**config.mk**
```make
export PLATFORM = asap7
export DESIGN_NAME = ncl_sync_adder_port
export DESIGN_NICKNAME = d
export VERILOG_FILES = /design/src/rtl/ncl_sync_adder_port.sv
export SDC_FILE = /design/constraint.sdc
export NUM_CORES = 1
export LEC_CHECK = 0
export ABC_AREA = 1
export BUFFER_PORTS_ARGS = -buffer_cell BUFx2_ASAP7_75t_R
export CAP_MARGIN = 10
export CORE_ASPECT_RATIO = 0.9
export CORE_MARGIN = 1
export CORE_UTILIZATION = 45
export CORNER = WC
export CTS_CLUSTER_SIZE = 12
export DETAILED_ROUTE_END_ITERATION = 10
export HOLD_SLACK_MARGIN = 5.0
export PLACE_DENSITY_LB_ADDON = 0.2
export SLEW_MARGIN = 20
export SYNTH_ARGS = -nofsm -noshare
export SYNTH_HDL_FRONTEND = slang
export SYNTH_SLANG_ARGS = --single-unit
export TNS_END_PERCENT = 100
```
**constraint.sdc**
```tcl
# times in ps, capacitances in fF
create_clock -name clk -period 400 [get_ports clk]
set_input_delay 60 -clock clk [delete_from_list [all_inputs] [get_ports clk]]
set_output_delay 60 -clock clk [all_outputs]
set_load 2 [all_outputs]
```
**src/rtl/ncl_sync_adder_port.sv**
```systemverilog
// ncl_sync_adder_port: clocked boundary port for a dual-rail NCL ripple adder.
// Encodes binary operands into DATA/NULL wavefronts, synchronizes and checks
// the adder's completion and result rails, decodes the sum, returns completion.
// Optional build macro NCL_TIMEOUT_EN adds a per-phase watchdog of TIMEOUT cycles.
module ncl_sync_adder_port #(
  parameter int WIDTH       = 4,
  parameter int SYNC_STAGES = 2,
  parameter int TIMEOUT     = 255
) (
  input  logic               clk,
  input  logic               init_n,
  input  logic               in_valid,
  output logic               in_ready,
  input  logic [WIDTH-1:0]   in_a,
  input  logic [WIDTH-1:0]   in_b,
  input  logic               in_cin,
  output logic [2*WIDTH-1:0] dr_a,
  output logic [2*WIDTH-1:0] dr_b,
  output logic [1:0]         dr_cin,
  input  logic               dr_abcomp,
  input  logic [2*WIDTH-1:0] dr_sum,
  input  logic [1:0]         dr_cout,
  output logic               res_comp,
  output logic               out_valid,
  input  logic               out_ready,
  output logic [WIDTH-1:0]   out_sum,
  output logic               out_cout,
  output logic               err
);
  localparam int RW = 2*WIDTH + 2;  // sampled result rails: {cout, sum}

  typedef enum logic [1:0] {IDLE, DATA, NULLW, ERR} state_e;

  typedef struct packed {
    logic [2*WIDTH-1:0] a;
    logic [2*WIDTH-1:0] b;
    logic [1:0]         cin;
  } dr_word_t;

  if (SYNC_STAGES < 2 || TIMEOUT < 1) begin : g_param_chk
    $error("ncl_sync_adder_port: SYNC_STAGES must be >= 2 and TIMEOUT >= 1");
  end

  state_e                         state_q, state_d;
  logic [SYNC_STAGES-1:0]         ack_sync_q, ack_sync_d;
  logic [SYNC_STAGES-1:0][RW-1:0] res_sync_q, res_sync_d;
  logic [RW-1:0]                  res_prev_q, res_prev_d;
  dr_word_t                       op_q, op_d, drv_q, drv_d;
  logic                           res_comp_q, res_comp_d;
  logic                           out_valid_q, out_valid_d;
  logic [WIDTH-1:0]               out_sum_q, out_sum_d;
  logic                           out_cout_q, out_cout_d;
  logic                           err_q, err_d;

  logic                           ack_s;
  logic [RW-1:0]                  res_s;
  logic                           res_cmpl, res_null, res_ill, res_stable;
  logic [2*WIDTH-1:0]             enc_a, enc_b;
  logic [1:0]                     enc_cin;
  logic [WIDTH-1:0]               dec_sum;
  logic                           accept, capture;

`ifdef NCL_TIMEOUT_EN
  localparam int CW = $clog2(TIMEOUT + 1);
  logic [CW-1:0] cnt_q, cnt_d;
  logic          tmo;
  assign tmo = (cnt_q == CW'(TIMEOUT - 1));
`endif

  // per-bit dual-rail encode (1 -> rail1, 0 -> rail0) and rail1 decode
  for (genvar i = 0; i < WIDTH; i++) begin : g_lane
    assign enc_a[2*i +: 2] = in_a[i] ? 2'b10 : 2'b01;
    assign enc_b[2*i +: 2] = in_b[i] ? 2'b10 : 2'b01;
    assign dec_sum[i]      = res_s[2*i+1];
  end
  assign enc_cin = in_cin ? 2'b10 : 2'b01;

  assign ack_s = ack_sync_q[SYNC_STAGES-1];
  assign res_s = res_sync_q[SYNC_STAGES-1];

  // synchronizer shifts plus completeness / NULL / illegal / stability of res_s
  always_comb begin
    ack_sync_d = {ack_sync_q[SYNC_STAGES-2:0], dr_abcomp};
    res_sync_d = {res_sync_q[SYNC_STAGES-2:0], dr_cout, dr_sum};
    res_prev_d = res_s;
    res_cmpl   = 1'b1;
    res_ill    = 1'b0;
    for (int i = 0; i < WIDTH + 1; i++) begin
      res_cmpl = res_cmpl & (res_s[2*i] ^ res_s[2*i+1]);
      res_ill  = res_ill  | (res_s[2*i] & res_s[2*i+1]);
    end
    res_null   = (res_s == '0);
    res_stable = (res_s == res_prev_q);
  end

  assign in_ready = (state_q == IDLE) && !out_valid_q && !ack_s && res_null && res_stable;

  // handshake sequencer: IDLE -> DATA -> NULLW -> IDLE, any rail fault -> ERR
  always_comb begin
    state_d = state_q;
    accept  = 1'b0;
    capture = 1'b0;
    unique case (state_q)
      IDLE: begin
        if (res_ill || !res_null) state_d = ERR;
        else if (in_valid && in_ready) begin
          accept  = 1'b1;
          state_d = DATA;
        end
      end
      DATA: begin
        if (res_ill) state_d = ERR;
        else if (ack_s && res_cmpl && res_stable) begin
          capture = 1'b1;
          state_d = NULLW;
        end
`ifdef NCL_TIMEOUT_EN
        else if (tmo) state_d = ERR;
`endif
      end
      NULLW: begin
        if (res_ill) state_d = ERR;
        else if (!ack_s && res_null && res_stable) state_d = IDLE;
`ifdef NCL_TIMEOUT_EN
        else if (tmo) state_d = ERR;
`endif
      end
      default: state_d = ERR;
    endcase
  end

  // operand hold, wavefront drive, result capture and sticky error
  always_comb begin
    op_d        = accept ? {enc_a, enc_b, enc_cin} : op_q;
    // DATA goes out one cycle after acceptance and drops with the phase exit
    drv_d       = (state_q == DATA && state_d == DATA) ? op_q : '0;
    res_comp_d  = (state_d == NULLW);
    err_d       = err_q | (state_d == ERR);
    out_valid_d = out_valid_q;
    out_sum_d   = out_sum_q;
    out_cout_d  = out_cout_q;
    if (capture) begin
      out_valid_d = 1'b1;
      out_sum_d   = dec_sum;
      out_cout_d  = res_s[2*WIDTH+1];
    end else if (out_valid_q && out_ready) begin
      out_valid_d = 1'b0;
    end
`ifdef NCL_TIMEOUT_EN
    if (state_d != state_q) cnt_d = '0;
    else if (state_q == DATA || state_q == NULLW) cnt_d = cnt_q + 1'b1;
    else cnt_d = cnt_q;
`endif
  end

  // state registers with synchronous active-low reset
  always_ff @(posedge clk) begin
    if (!init_n) begin
      state_q     <= IDLE;
      ack_sync_q  <= '0;
      res_sync_q  <= '0;
      res_prev_q  <= '0;
      op_q        <= '0;
      drv_q       <= '0;
      res_comp_q  <= 1'b0;
      out_valid_q <= 1'b0;
      out_sum_q   <= '0;
      out_cout_q  <= 1'b0;
      err_q       <= 1'b0;
`ifdef NCL_TIMEOUT_EN
      cnt_q       <= '0;
`endif
    end else begin
      state_q     <= state_d;
      ack_sync_q  <= ack_sync_d;
      res_sync_q  <= res_sync_d;
      res_prev_q  <= res_prev_d;
      op_q        <= op_d;
      drv_q       <= drv_d;
      res_comp_q  <= res_comp_d;
      out_valid_q <= out_valid_d;
      out_sum_q   <= out_sum_d;
      out_cout_q  <= out_cout_d;
      err_q       <= err_d;
`ifdef NCL_TIMEOUT_EN
      cnt_q       <= cnt_d;
`endif
    end
  end

  assign dr_a      = drv_q.a;
  assign dr_b      = drv_q.b;
  assign dr_cin    = drv_q.cin;
  assign res_comp  = res_comp_q;
  assign out_valid = out_valid_q;
  assign out_sum   = out_sum_q;
  assign out_cout  = out_cout_q;
  assign err       = err_q;

endmodule

```
* Word-level counts from Yosys, hierarchy flattened *
Index checks and enable logic that the tools add are counted.

word-level totals
  input bits = 24
  output and inout bits = 27
  register bits after elaboration = 78

operators by class
  bitwise operators = 19
  reduce and logical (&&, ||, !) cells = 19
  mux-type cells = 24
  eq/ne operators = 6

operators by type and width
  operator            count
  $mux 2              15
  $logic_and 1x1->1   11
  $eq 10x10->1        1
  $logic_not 10->1    1
  $and 1x1->1         9
  $mux 1              8
  $eq 2x2->1 const B  3
  $pmux 2 s3          1
  $or 1x1->1          5
  $xor 1x1->1         5
  $eq 2x1->1 const B  2
  $logic_not 1->1     3
  $logic_not 2->1     1
  $reduce_and 2->1    1
  $reduce_bool 2->1   1
  $logic_or 1x1->1    1

* Logic depth before layout (Yosys ltp) *
Gate-level depths: netlist (run 1).

  depth in word-level cells = 13
  mapped depth = 12
  gate-level depth less buffers = 10

* Worst setup path before layout (run 1) *
Ideal clock, no wire load.

  path type = flip-flop to flip-flop
  from = register res_sync_q, in the netlist res_prev_d[5]
  to = register op_q[10] in the netlist's numbering
  arrival = 405.9 ps
  path slack = -35.7 ps
  setup time = 29.9 ps
  buffers on the path = 1
  cell stages (with the launch flop) = 10
  cell sequence = DFFHQNx1 -> XOR2x2 -> NOR2x2 -> NAND2x2 -> NOR3x2 -> NAND2x2 -> INVx3 -> BUFx6f -> AO21x1 -> AOI21x1

on the way
  word-level cells in the longest chain between the ends = 7
  elaborated cells between the ends (all ways) = 14
  classes of those cells = eq/ne (1); mux (3); bitwise (4); reduce/logical (6)

ends and longest elaborated chain
  what                                                          line      source
  from (decl)                                                   46        logic [SYNC_STAGES-1:0][RW-1:0] res_sync_q, res_sync_d;
  from (signal assigned)                                        176       res_sync_q <= res_sync_d;
  $logic_not 10->1 or $and 1x1->1 (tied branches)               92, 90
  $logic_and 1x1->1 or $or 1x1->1 (tied branches) (2 in a row)  96, 90
  $logic_and 1x1->1 or $or 1x1->1 (tied branches)               106, 90
  $mux 1 or $logic_or 1x1->1 (tied branches)                    106, 105
  $mux 1 (*)                                                    105       if (res_ill || !res_null) state_d = ERR;
  $mux 1 (*)                                                    103       unique case (state_q)
  to (signal assigned)                                          178       op_q <= op_d;
  to (decl)                                                     48        dr_word_t op_q, op_d, drv_q, drv_d;

Mark *: on every way between the ends. The rest lies on a longest branch, timed or not.
A chain may end at the register's enable or synchronous reset.

* Worst setup path in the final report (run 1) *
  from = register res_sync_q, in the netlist res_prev_d[7]
  to = output in_ready

on the way
  word-level cells in the longest chain between the ends = 3
  elaborated cells between the ends (all ways) = 4
  classes of those cells = eq/ne (1); reduce/logical (3)

ends and longest elaborated chain
  what                   line  source
  $logic_not 10->1       92    res_null = (res_s == '0);
  $logic_and 1x1->1      96    assign in_ready = (state_q == IDLE) && !out_valid_q && !ack_s && res_null && res_stable;
  $logic_and 1x1->1 (*)  96
  to (decl)              13    output logic in_ready,

Marks and branches as above.

==> results of run 1 <==
==> flip-flops by register name (all words and copies together), names as in the netlist <==
register,cells
err,1
out_sum,4
out_valid,1
op_q,18
dr_b,8
dr_cin,2
res_comp,1
ack_sync_q,2
res_sync_d,10
res_prev_d,10
out_cout,1
state_q,2
res_prev_q,10
dr_a,8
==> area by class of cell <==
| type | count | area, um^2 | share of cell area |
|---|---|---|---|
| tap | 72 | 2.10 | 0.0329 |
| sequential | 78 | 22.7 | 0.356 |
| clock buffer | 15 | 1.90 | 0.0297 |
| clock inverter | 1 | 0.0729 | 0.00114 |
| multi-input combinational | 199 | 23.9 | 0.375 |
| timing repair inverter | 3 | 0.204 | 0.00319 |
| inverter | 53 | 2.51 | 0.0392 |
| timing repair buffer | 127 | 10.4 | 0.163 |
==> Yosys cell counts (2+ instances only) <==
master,instances
AND2x2,15
AND2x4,3
AO21x1,19
AOI21x1,25
BUFx2,11
BUFx6f,3
DFFHQNx1,78
INVx1,50
NAND2x1,16
NAND2x2,5
NAND3x1,5
NOR2x1,36
NOR3x1,12
NOR3x2,11
OA21x2,3
OAI21x1,9
OR2x2,4
OR3x1,20
XNOR2x2,4
XOR2x1,2
XOR2x2,8
==> worst max-delay path: stages (launching register included) <==
cell	delay, ps
DFFHQNx1	103
XOR2x2	66
INVx1	21
NAND2x2	28
NOR3x2	28
BUFx3	31
AND4x1	22
BUFx3	29
==> logic make-up after synthesis <==
logic type	count (synthesis)	synth area share
AO/OA/AOI/OAI	56	0.118
XOR/XNOR	14	0.0453
buffers and inverters	69	0.0795
flip-flops	78	0.453
AND/OR/NAND/NOR	129	0.305
==> how the worst min path moves through the flow <==
| stage | start | end | slack [ps] |
|---|---|---|---|
| floorplan | dr_abcomp | ack_sync_q[0] | 70 |
| global placement | res_sync_d[14] | res_prev_d[4] | 71 |
| detailed placement | res_sync_d[16] | res_prev_d[6] | 72 |
| CTS | out_ready | out_valid | 7 |
| global route | dr_sum[5] | res_sync_d[15] | 9 |
| finish | dr_sum[5] | res_sync_d[15] | 18 |
==> metal layers <==
metal / track usage / vias to the layer above
M7: 0 / -
M6: 0 / 0
M5: 0.0277 / 0
M4: 0.0316 / 36
M3: 0.114 / 104
M2: 0.141 / 1527
M1: - / 1314
==> what timing repair did <==
action | 4_1_cts | 5_1_grt
gates resized for setup | 19 | 23
hold endpoints to repair | 20 | 1
setup buffers | 14 | 15
endpoints found under the setup margin | 46 | 47
hold buffers | 20 | 1
pin swaps | 15 | 28
gates cloned | 3 | 3
==> metrics by stage <==
step                       util  hold WS (ps)  power (mW)  setup slack (ps)  area (um^2)
after floorplan               -          69.6       0.261             -34.1         50.3
after global placement    0.527          71.1       0.274             -24.0         56.7
after detailed placement  0.527          71.6       0.274             -28.3         56.7
after CTS                 0.574          6.63       0.410             -90.0         61.8
after global routing      0.594          9.13       0.426             -99.9         63.9
final                     0.594          18.4       0.412             -81.1         63.9
==> power by group <==
group / total (mW) / switching, mW / internal [mW]
Clock: 0.128 / 0.0600 / 0.0680
Combinational: 0.0923 / 0.0518 / 0.0399
Sequential: 0.192 / 0.00394 / 0.188
==> flow_summary.ini, run 1 <==
[timing]
setup_violations = 47
finClkSkew_ps = 5.81
hold_viol_final = 0
fin_crit_sh = 1.20
setup_tns_ps = -2660
fin_ws_ps = -81.1
timing.fmax_ghz = 2.08
tightest_slew_ps = 178
grt_setup_unrepaired = yes
slew_viol_final = 0
slew-limit-headroom = 0.445
fin_crit_ps = 481

[routing]
dr.max_layer_used = M5
dr.pass1.iters = 4
wl_m2_um = 353
m4_length_um = 54
remaining_drc_errors = 0
routed_wl_um = 800
via_per_inst = 5.44
ant_nets = 0
vias = 2981
drt-initial-drc-count = 37
routedWlPerCell_um = 1.46
m3_length_um = 360

[logic_synthesis]
synth_warnings = 1
yosys.cell_types.count = 28
syn_area_um2 = 50.3
synth_nets = 370
synth-main-ff-cell = DFFHQNx1
post-synth-top-area-cell = DFFHQNx1
syn_avg_cell_area_um2 = 0.145
yosys.area.top_type_share = 0.453
ys_top_cells_by_area = DFFHQNx1 45%, NOR3x2 6.4%, NOR2x1 6.3%
synth_cells = 346
yosysSeqAreaShare = 0.453
ys_ff_latch = 78
synth_async_sr_flop_share = 0

[job]
max_cap_violations = 0

[die]
coreArea_um2 = 108
io_pins = 51
dieArea_um2 = 158
num_rows = 36
initial_core_util = 0.467
die_h_um = 12.0
die_w_um = 13.1

[place]
place_hpwl_um = 551
io_buffers = 50
globalplace.congestion = 0.517
dp_cells = 477

[pwr]
p_per_area_nw_per_um2 = 6450
p_leak_nw = 797
peakVddDrop_uv = 3560

[worst_setup_path]
crit_type = reg2out
reg2reg_slack_ps = -72
arrival_ps = 421
end_kind = output pin
crit_required_ps = 340
worstSetupEndpoint = in_ready
crit_start = res_prev_d[7]
start_kind = register
rr_worst_depth = 10
rr_endpoint = op_q[10]
worstReg2RegStart = res_prev_d[4]
critPathMaxFanout = 4

[final_layout]
final_common_cell = BUFx2
drive_above_1_share = 0.445
nFillCells = 548
fin_nets = 495
most-common-layout-cells = 103 x BUFx2, 78 x DFFHQNx1, 47 x INVx1
syn2layout_area_growth_pct = 27.2
n_antenna_cell = 0
final_cells = 548

[global_routing]
grt_remaining_overflow = 0
grt_max_degree = 22
track_usage = 0.0637
grt_pass1_vias = 2882
grt_pass1_wl_um = 1280

[worst_hold_path]
whs_path_depth = 3
min_path_type = in2reg

[cts]
clk_latency_ps = 93
clock-sinks = 78
htree_levels = 3
cts_buffers = 9
cts_buffer_depth = 2
clk_pin_slew_worst_paths_ps = 35
cts_tree = built
root_buffer = BUFx4

[outcome]
status = finished, violations left
violations = negative setup slack
(Power assumes the default switching activity.)
==> run 2: changes to the inputs <==
--- a/config.mk
+++ b/config.mk
@@ -6,7 +6,6 @@
 export NUM_CORES = 1
 export LEC_CHECK = 0
 export ABC_AREA = 1
-export BUFFER_PORTS_ARGS = -buffer_cell BUFx2_ASAP7_75t_R
 export CAP_MARGIN = 10
 export CORE_ASPECT_RATIO = 0.9
 export CORE_MARGIN = 1
@@ -14,6 +13,7 @@
 export CORNER = WC
 export CTS_CLUSTER_SIZE = 12
 export DETAILED_ROUTE_END_ITERATION = 10
+export DONT_BUFFER_PORTS = 1
 export HOLD_SLACK_MARGIN = 5.0
 export PLACE_DENSITY_LB_ADDON = 0.2
 export SLEW_MARGIN = 20
==> run 2 against run 1 <==
Effect of this change: fmax grew 3.5%; sequential power is essentially flat; critical endpoint unchanged; critical path depth shrank 1; wire length shrank 0.63%; worst setup slack gained 16 ps; via count shrank 2.9%; final area shrank 4.2%; utilization shrank 2.5 points; critical path type unchanged; first-iteration DRC count shrank 16%; the flow still finishes with violations (negative setup slack); sequential cell count is the same.
==> flow_summary.ini, run 2 (synthesized netlist as in run 1, its figures left out) <==
[routing]
remaining_drc_errors = 0
via_per_inst = 5.64
vias = 2894
ant_nets = 0
routed_wl_um = 795
drt-initial-drc-count = 31
routedWlPerCell_um = 1.55
dr.pass1.iters = 3

[die]
num_rows = 36
initial_core_util = 0.467
die_w_um = 13.1
die_h_um = 12.0
coreArea_um2 = 108
io_pins = 51
dieArea_um2 = 158

[timing]
timing.fmax_ghz = 2.15
slew_viol_final = 0
fin_crit_ps = 465
finClkSkew_ps = 6.97
setup_tns_ps = -2289
fin_ws_ps = -64.8
hold_viol_final = 0
grt_setup_unrepaired = yes
setup_violations = 47
slew-limit-headroom = 0.427
fin_crit_sh = 1.16
tightest_slew_ps = 184

[worst_setup_path]
critPathMaxFanout = 4
crit_type = reg2out
crit_required_ps = 340
end_kind = output pin
arrival_ps = 405
start_kind = register

[pwr]
power.total_uw = 418
p_per_area_nw_per_um2 = 6830
p_leak_nw = 731
peakVddDrop_uv = 4990

[final_layout]
drive_above_1_share = 0.385
final_common_cell = DFFHQNx1
fin_nets = 460
n_antenna_cell = 0
largest_register = op_q
most-common-layout-cells = 78 x DFFHQNx1, 72 x BUFx2, 49 x INVx1
nFillCells = 583
syn2layout_area_growth_pct = 21.8
largest_reg_flops = 18

[global_routing]
grt_max_degree = 22
track_usage = 0.0663
grt_pass1_wl_um = 1360
grt_pass1_vias = 2924
grt_remaining_overflow = 0

[place]
place_hpwl_um = 533
globalplace.congestion = 0.501
io_buffers = 0

[job]
max_cap_violations = 0

[cts]
clk_latency_ps = 92
cts_buffer_depth = 2
htree_levels = 3
cts_buffers = 9
root_buffer = BUFx4
clk_pin_slew_worst_paths_ps = 37
cts_tree = built
clock-sinks = 78

[worst_hold_path]
min_path_type = in2reg

[outcome]
violations = negative setup slack
status = finished, violations left
-- run 2: cell count changes in the layout (fill, tap and decap cells not counted), sizes merged --
cell	before	now
BUF	142	104
CKINVDC	0	1
INV	57	59
-- run 2: through the flow --
step | util | instance area [um^2] | hold slack [ps] | worst slack, ps | cells
finish | 0.569 | 61.2 | 10.2 | -64.8 | 513
global route | 0.569 | 61.2 | 6.20 | -84.7 | 513
detailed placement | 0.495 | 53.2 | 65.1 | -16.7 | 429
global placement | 0.495 | 53.2 | 66.4 | -15.7 | 429
CTS | 0.564 | 60.7 | 8.55 | -70.2 | 509
floorplan | - | 50.3 | 69.6 | -34.1 | 346
-- run 2: area by class of cell --
| class | instances | area [um^2] | share of cell area |
|---|---|---|---|
| clock buffers | 12 | 1.76 | 0.0288 |
| clock inverters | 4 | 0.583 | 0.00953 |
| inverters | 53 | 2.45 | 0.0400 |
| multi-input cells | 199 | 23.5 | 0.385 |
| flip-flops and latches | 78 | 22.7 | 0.372 |
| well taps | 72 | 2.10 | 0.0343 |
| repair buffers | 92 | 7.79 | 0.127 |
| repair inverters | 3 | 0.233 | 0.00381 |
-- run 2: metal layers --
layer | global-route usage | wire length (um) | vias up
M1 | - | - | 1244
M2 | 0.152 | 347 | 1500
M3 | 0.125 | 356 | 114
M4 | 0.0269 | 61 | 36
M5 | 0.0210 | 29 | 0
M6 | 0 | 0 | 0
M7 | 0 | 0 | -
-- run 2: path summary, 6_finish.rpt --
| check | from | end | slack (ps) | depth (start not counted) |
|---|---|---|---|---|
| worst max-delay path | res_prev_d[0] | in_ready | -65 | 6 |
| worst min-delay path | out_ready | out_valid | 10 | 3 |
| worst max register to register | res_prev_d[4] | op_q[14] | -64 | 10 |
| worst min register to register | ack_sync_q[0] | ack_sync_q[1] | 66 | 1 |
-- run 2: power breakdown --
group          switching (mW)  internal (mW)  leakage [nW]
logic                  0.0497         0.0379           488
clock network          0.0662         0.0724          39.4
registers             0.00394          0.187           204
total                   0.120          0.298           731
-- run 2: what timing repair did --
item                                   CTS  global route
gates resized for setup                 17             6
hold buffers                            43             0
endpoints found under the hold margin   42             0
gates cloned                             5             0
setup buffers                           16             4
setup endpoints to repair               46            47
pin swaps                                9             9
-- run 2: critical path: stages, from the launching register on --
cell,delay (ps)
DFFHQNx1,100
BUFx3,39
AND2x4,29
NAND2x1,18
NOR3x1,34
BUFx2,36
AND4x2,58
==> run 3: changes to the inputs <==
--- a/config.mk
+++ b/config.mk
@@ -11,6 +11,7 @@
 export CORE_MARGIN = 1
 export CORE_UTILIZATION = 45
 export CORNER = WC
+export CTS_BUF_LIST = BUFx8_ASAP7_75t_R BUFx16f_ASAP7_75t_R
 export CTS_CLUSTER_SIZE = 12
 export DETAILED_ROUTE_END_ITERATION = 10
 export DONT_BUFFER_PORTS = 1
==> constraint.sdc (replaced) <==
# times in ps, capacitances in fF
create_clock -name clk -period 389 [get_ports clk]
set_input_delay 58.35 -clock clk [delete_from_list [all_inputs] [get_ports clk]]
set_output_delay 58.35 -clock clk [all_outputs]
set_load 2 [all_outputs]
==> run 3 against run 2 <==
Effect of this change: the run still ends with negative setup slack unresolved; register-to-register slack improved by 14 ps; clock power increased by 19%; via count decreased by 3.6%; critical path depth increased by 1; count of clock-buffer cells in the layout increased by 1; critical endpoint unchanged.
==> flow_summary.ini, run 3 (synthesized netlist as in run 1, its figures left out) <==
[outcome]
status = finished, violations left
violations = negative setup slack

[worst_setup_path]
rr_worst_depth = 10
critical_path.cell_chain = BUFx6f, XOR2x1, NOR2x1, NAND2x2, NOR3x2, BUFx3, AND4x2
crit_type = reg2out
end_kind = output pin
max_stage_delay_ps = 80
reg2reg_slack_ps = -50
crit_required_ps = 331
crit_start = res_prev_d[1]
worstReg2RegStart = res_prev_d[1]
critPathMaxFanout = 5
arrival_ps = 383
start_kind = register
rr_endpoint = op_q[14]
critPathSlowestCell = DFFHQNx1

[timing]
grt_setup_unrepaired = yes
timing.fmax_ghz = 2.27
worst_hold_slack_ps = 6.70
setup_violations = 47
finClkSkew_ps = 4.46
fin_crit_ps = 441
hold_viol_final = 0
slew-limit-headroom = 0.429
fin_crit_sh = 1.13
tightest_slew_ps = 183
fin_ws_ps = -52.3
slew_viol_final = 0

[pwr]
power.net_switching_uw = 118
switching_share = 0.261
p_per_area_nw_per_um2 = 7470
p_leak_nw = 722
seq_power_share = 0.437
clock_power_share = 0.367
internal-power_uw = 334
pwr-share-comb = 0.196
peakVddDrop_uv = 4180

[routing]
drt-initial-drc-count = 30
dr.pass1.iters = 2
routed_wl_um = 776
ant_nets = 0
via_per_inst = 5.59
remaining_drc_errors = 0
routedWlPerCell_um = 1.56
vias = 2789

[worst_hold_path]
hold_start = in_cin
min_path_type = in2reg
whs_path_depth = 3
hold_path_end = op_q[1]

[place]
place_hpwl_um = 533
globalplace.congestion = 0.497
placed_cell_area_um2 = 53.8
io_buffers = 0

[final_layout]
largest_register = op_q
syn2layout_area_growth_pct = 20.5
n_antenna_cell = 0
largest_reg_flops = 18
final_area_um2 = 60.6
nFillCells = 520
final_common_cell = DFFHQNx1
multi_input_area_um2 = 23.7
fin_nets = 448
most-common-layout-cells = 78 x DFFHQNx1, 64 x BUFx2, 46 x INVx1
drive_above_1_share = 0.379
regArea_um2 = 22.7

[die]
die_h_um = 12.0
die_w_um = 13.1
num_rows = 36
coreArea_um2 = 108
initial_core_util = 0.467
io_pins = 51
dieArea_um2 = 158

[cts]
cts_tree = built
cts_buffers = 9
htree_levels = 3
cts_buffer_depth = 2
clk_pin_slew_worst_paths_ps = 23
root_buffer = BUFx8
clk_latency_ps = 76
clock-sinks = 78

[global_routing]
grt_remaining_overflow = 0
grt_pass1_vias = 2840
track_usage = 0.0653
grt_max_degree = 21
grt_pass1_wl_um = 1320

[job]
max_cap_violations = 0
## run 3: cell count changes in the layout (fill, tap and decap cells not counted), moves of 2 or more
cell / delta
BUFx16f: +2
BUFx4: -9
NOR2x2: +2
BUFx2: -8
NOR2x1: -2
BUFx10: -2
INVx2: +3
BUFx8: +11
INVx1: -3
INVx3: -3
## run 3: layer usage
layer | share of wire | wire length (um) | track usage | vias up
M1 | - | - | - | 1218
M2 | 0.44 | 345 | 0.147 | 1430
M3 | 0.45 | 353 | 0.119 | 108
M4 | 0.068 | 53 | 0.0328 | 33
M5 | 0.032 | 25 | 0.0231 | 0
M6 | 0 | 0 | 0 | 0
M7 | 0 | 0 | 0 | -
## run 3: worst max-delay path by stage
stage / end / slack, ps / cells past startpoint
floorplan: op_q[10] / -45 / 9
global placement: op_q[13] / -25 / 8
detailed placement: op_q[13] / -27 / 8
CTS: in_ready / -56 / 7
global route: in_ready / -69 / 7
finish: in_ready / -52 / 7
## run 3: critical path, delay by kind of cell, from the launching register on
kind	cells	cell delay, ps
and+or+nand+nor	4	123
DFF	1	80
buffers and inverters	2	63
xor gates and xnor gates	1	38
## run 3: power groups by stage
| stage | clock network, mW | logic [mW] | registers [mW] |
|---|---|---|---|
| finish | 0.166 | 0.0889 | 0.198 |
| detailed placement | 0 | 0.0769 | 0.204 |
| global route | 0.174 | 0.0936 | 0.198 |
| global placement | 0 | 0.0768 | 0.204 |
| CTS | 0.168 | 0.0885 | 0.198 |
| floorplan | 0 | 0.0642 | 0.204 |
## run 3: area by class of cell
| cell class | instances | share of cell area |
|---|---|---|
| Clock buffer | 13 | 0.0424 |
| Timing Repair inverter | 1 | 0.00144 |
| Inverter | 53 | 0.0412 |
| Timing Repair Buffer | 82 | 0.112 |
| Tap cell | 72 | 0.0347 |
| Clock inverter | 1 | 0.00120 |
| Multi-Input combinational cell | 199 | 0.391 |
| Sequential cell | 78 | 0.376 |
## run 3: metrics by stage
stage | TNS (ps) | utilization | total power [mW] | worst slack [ps] | std cells
finish | -2014 | 0.563 | 0.453 | -52.3 | 499
global route | -2804 | 0.563 | 0.465 | -68.8 | 499
CTS | -2149 | 0.561 | 0.454 | -56.0 | 499
detailed placement | -1055 | 0.500 | 0.281 | -27.0 | 437
global placement | -901 | 0.500 | 0.281 | -25.1 | 437
floorplan | -1113 | - | 0.269 | -45.1 | 346
## run 3: repair_timing
action	CTS	global route
setup endpoints to repair	46	47
setup buffers	22	0
cloned	2	0
endpoints found under the hold margin	39	0
hold buffers	24	0
pin swaps	15	8
gates resized for setup	18	4
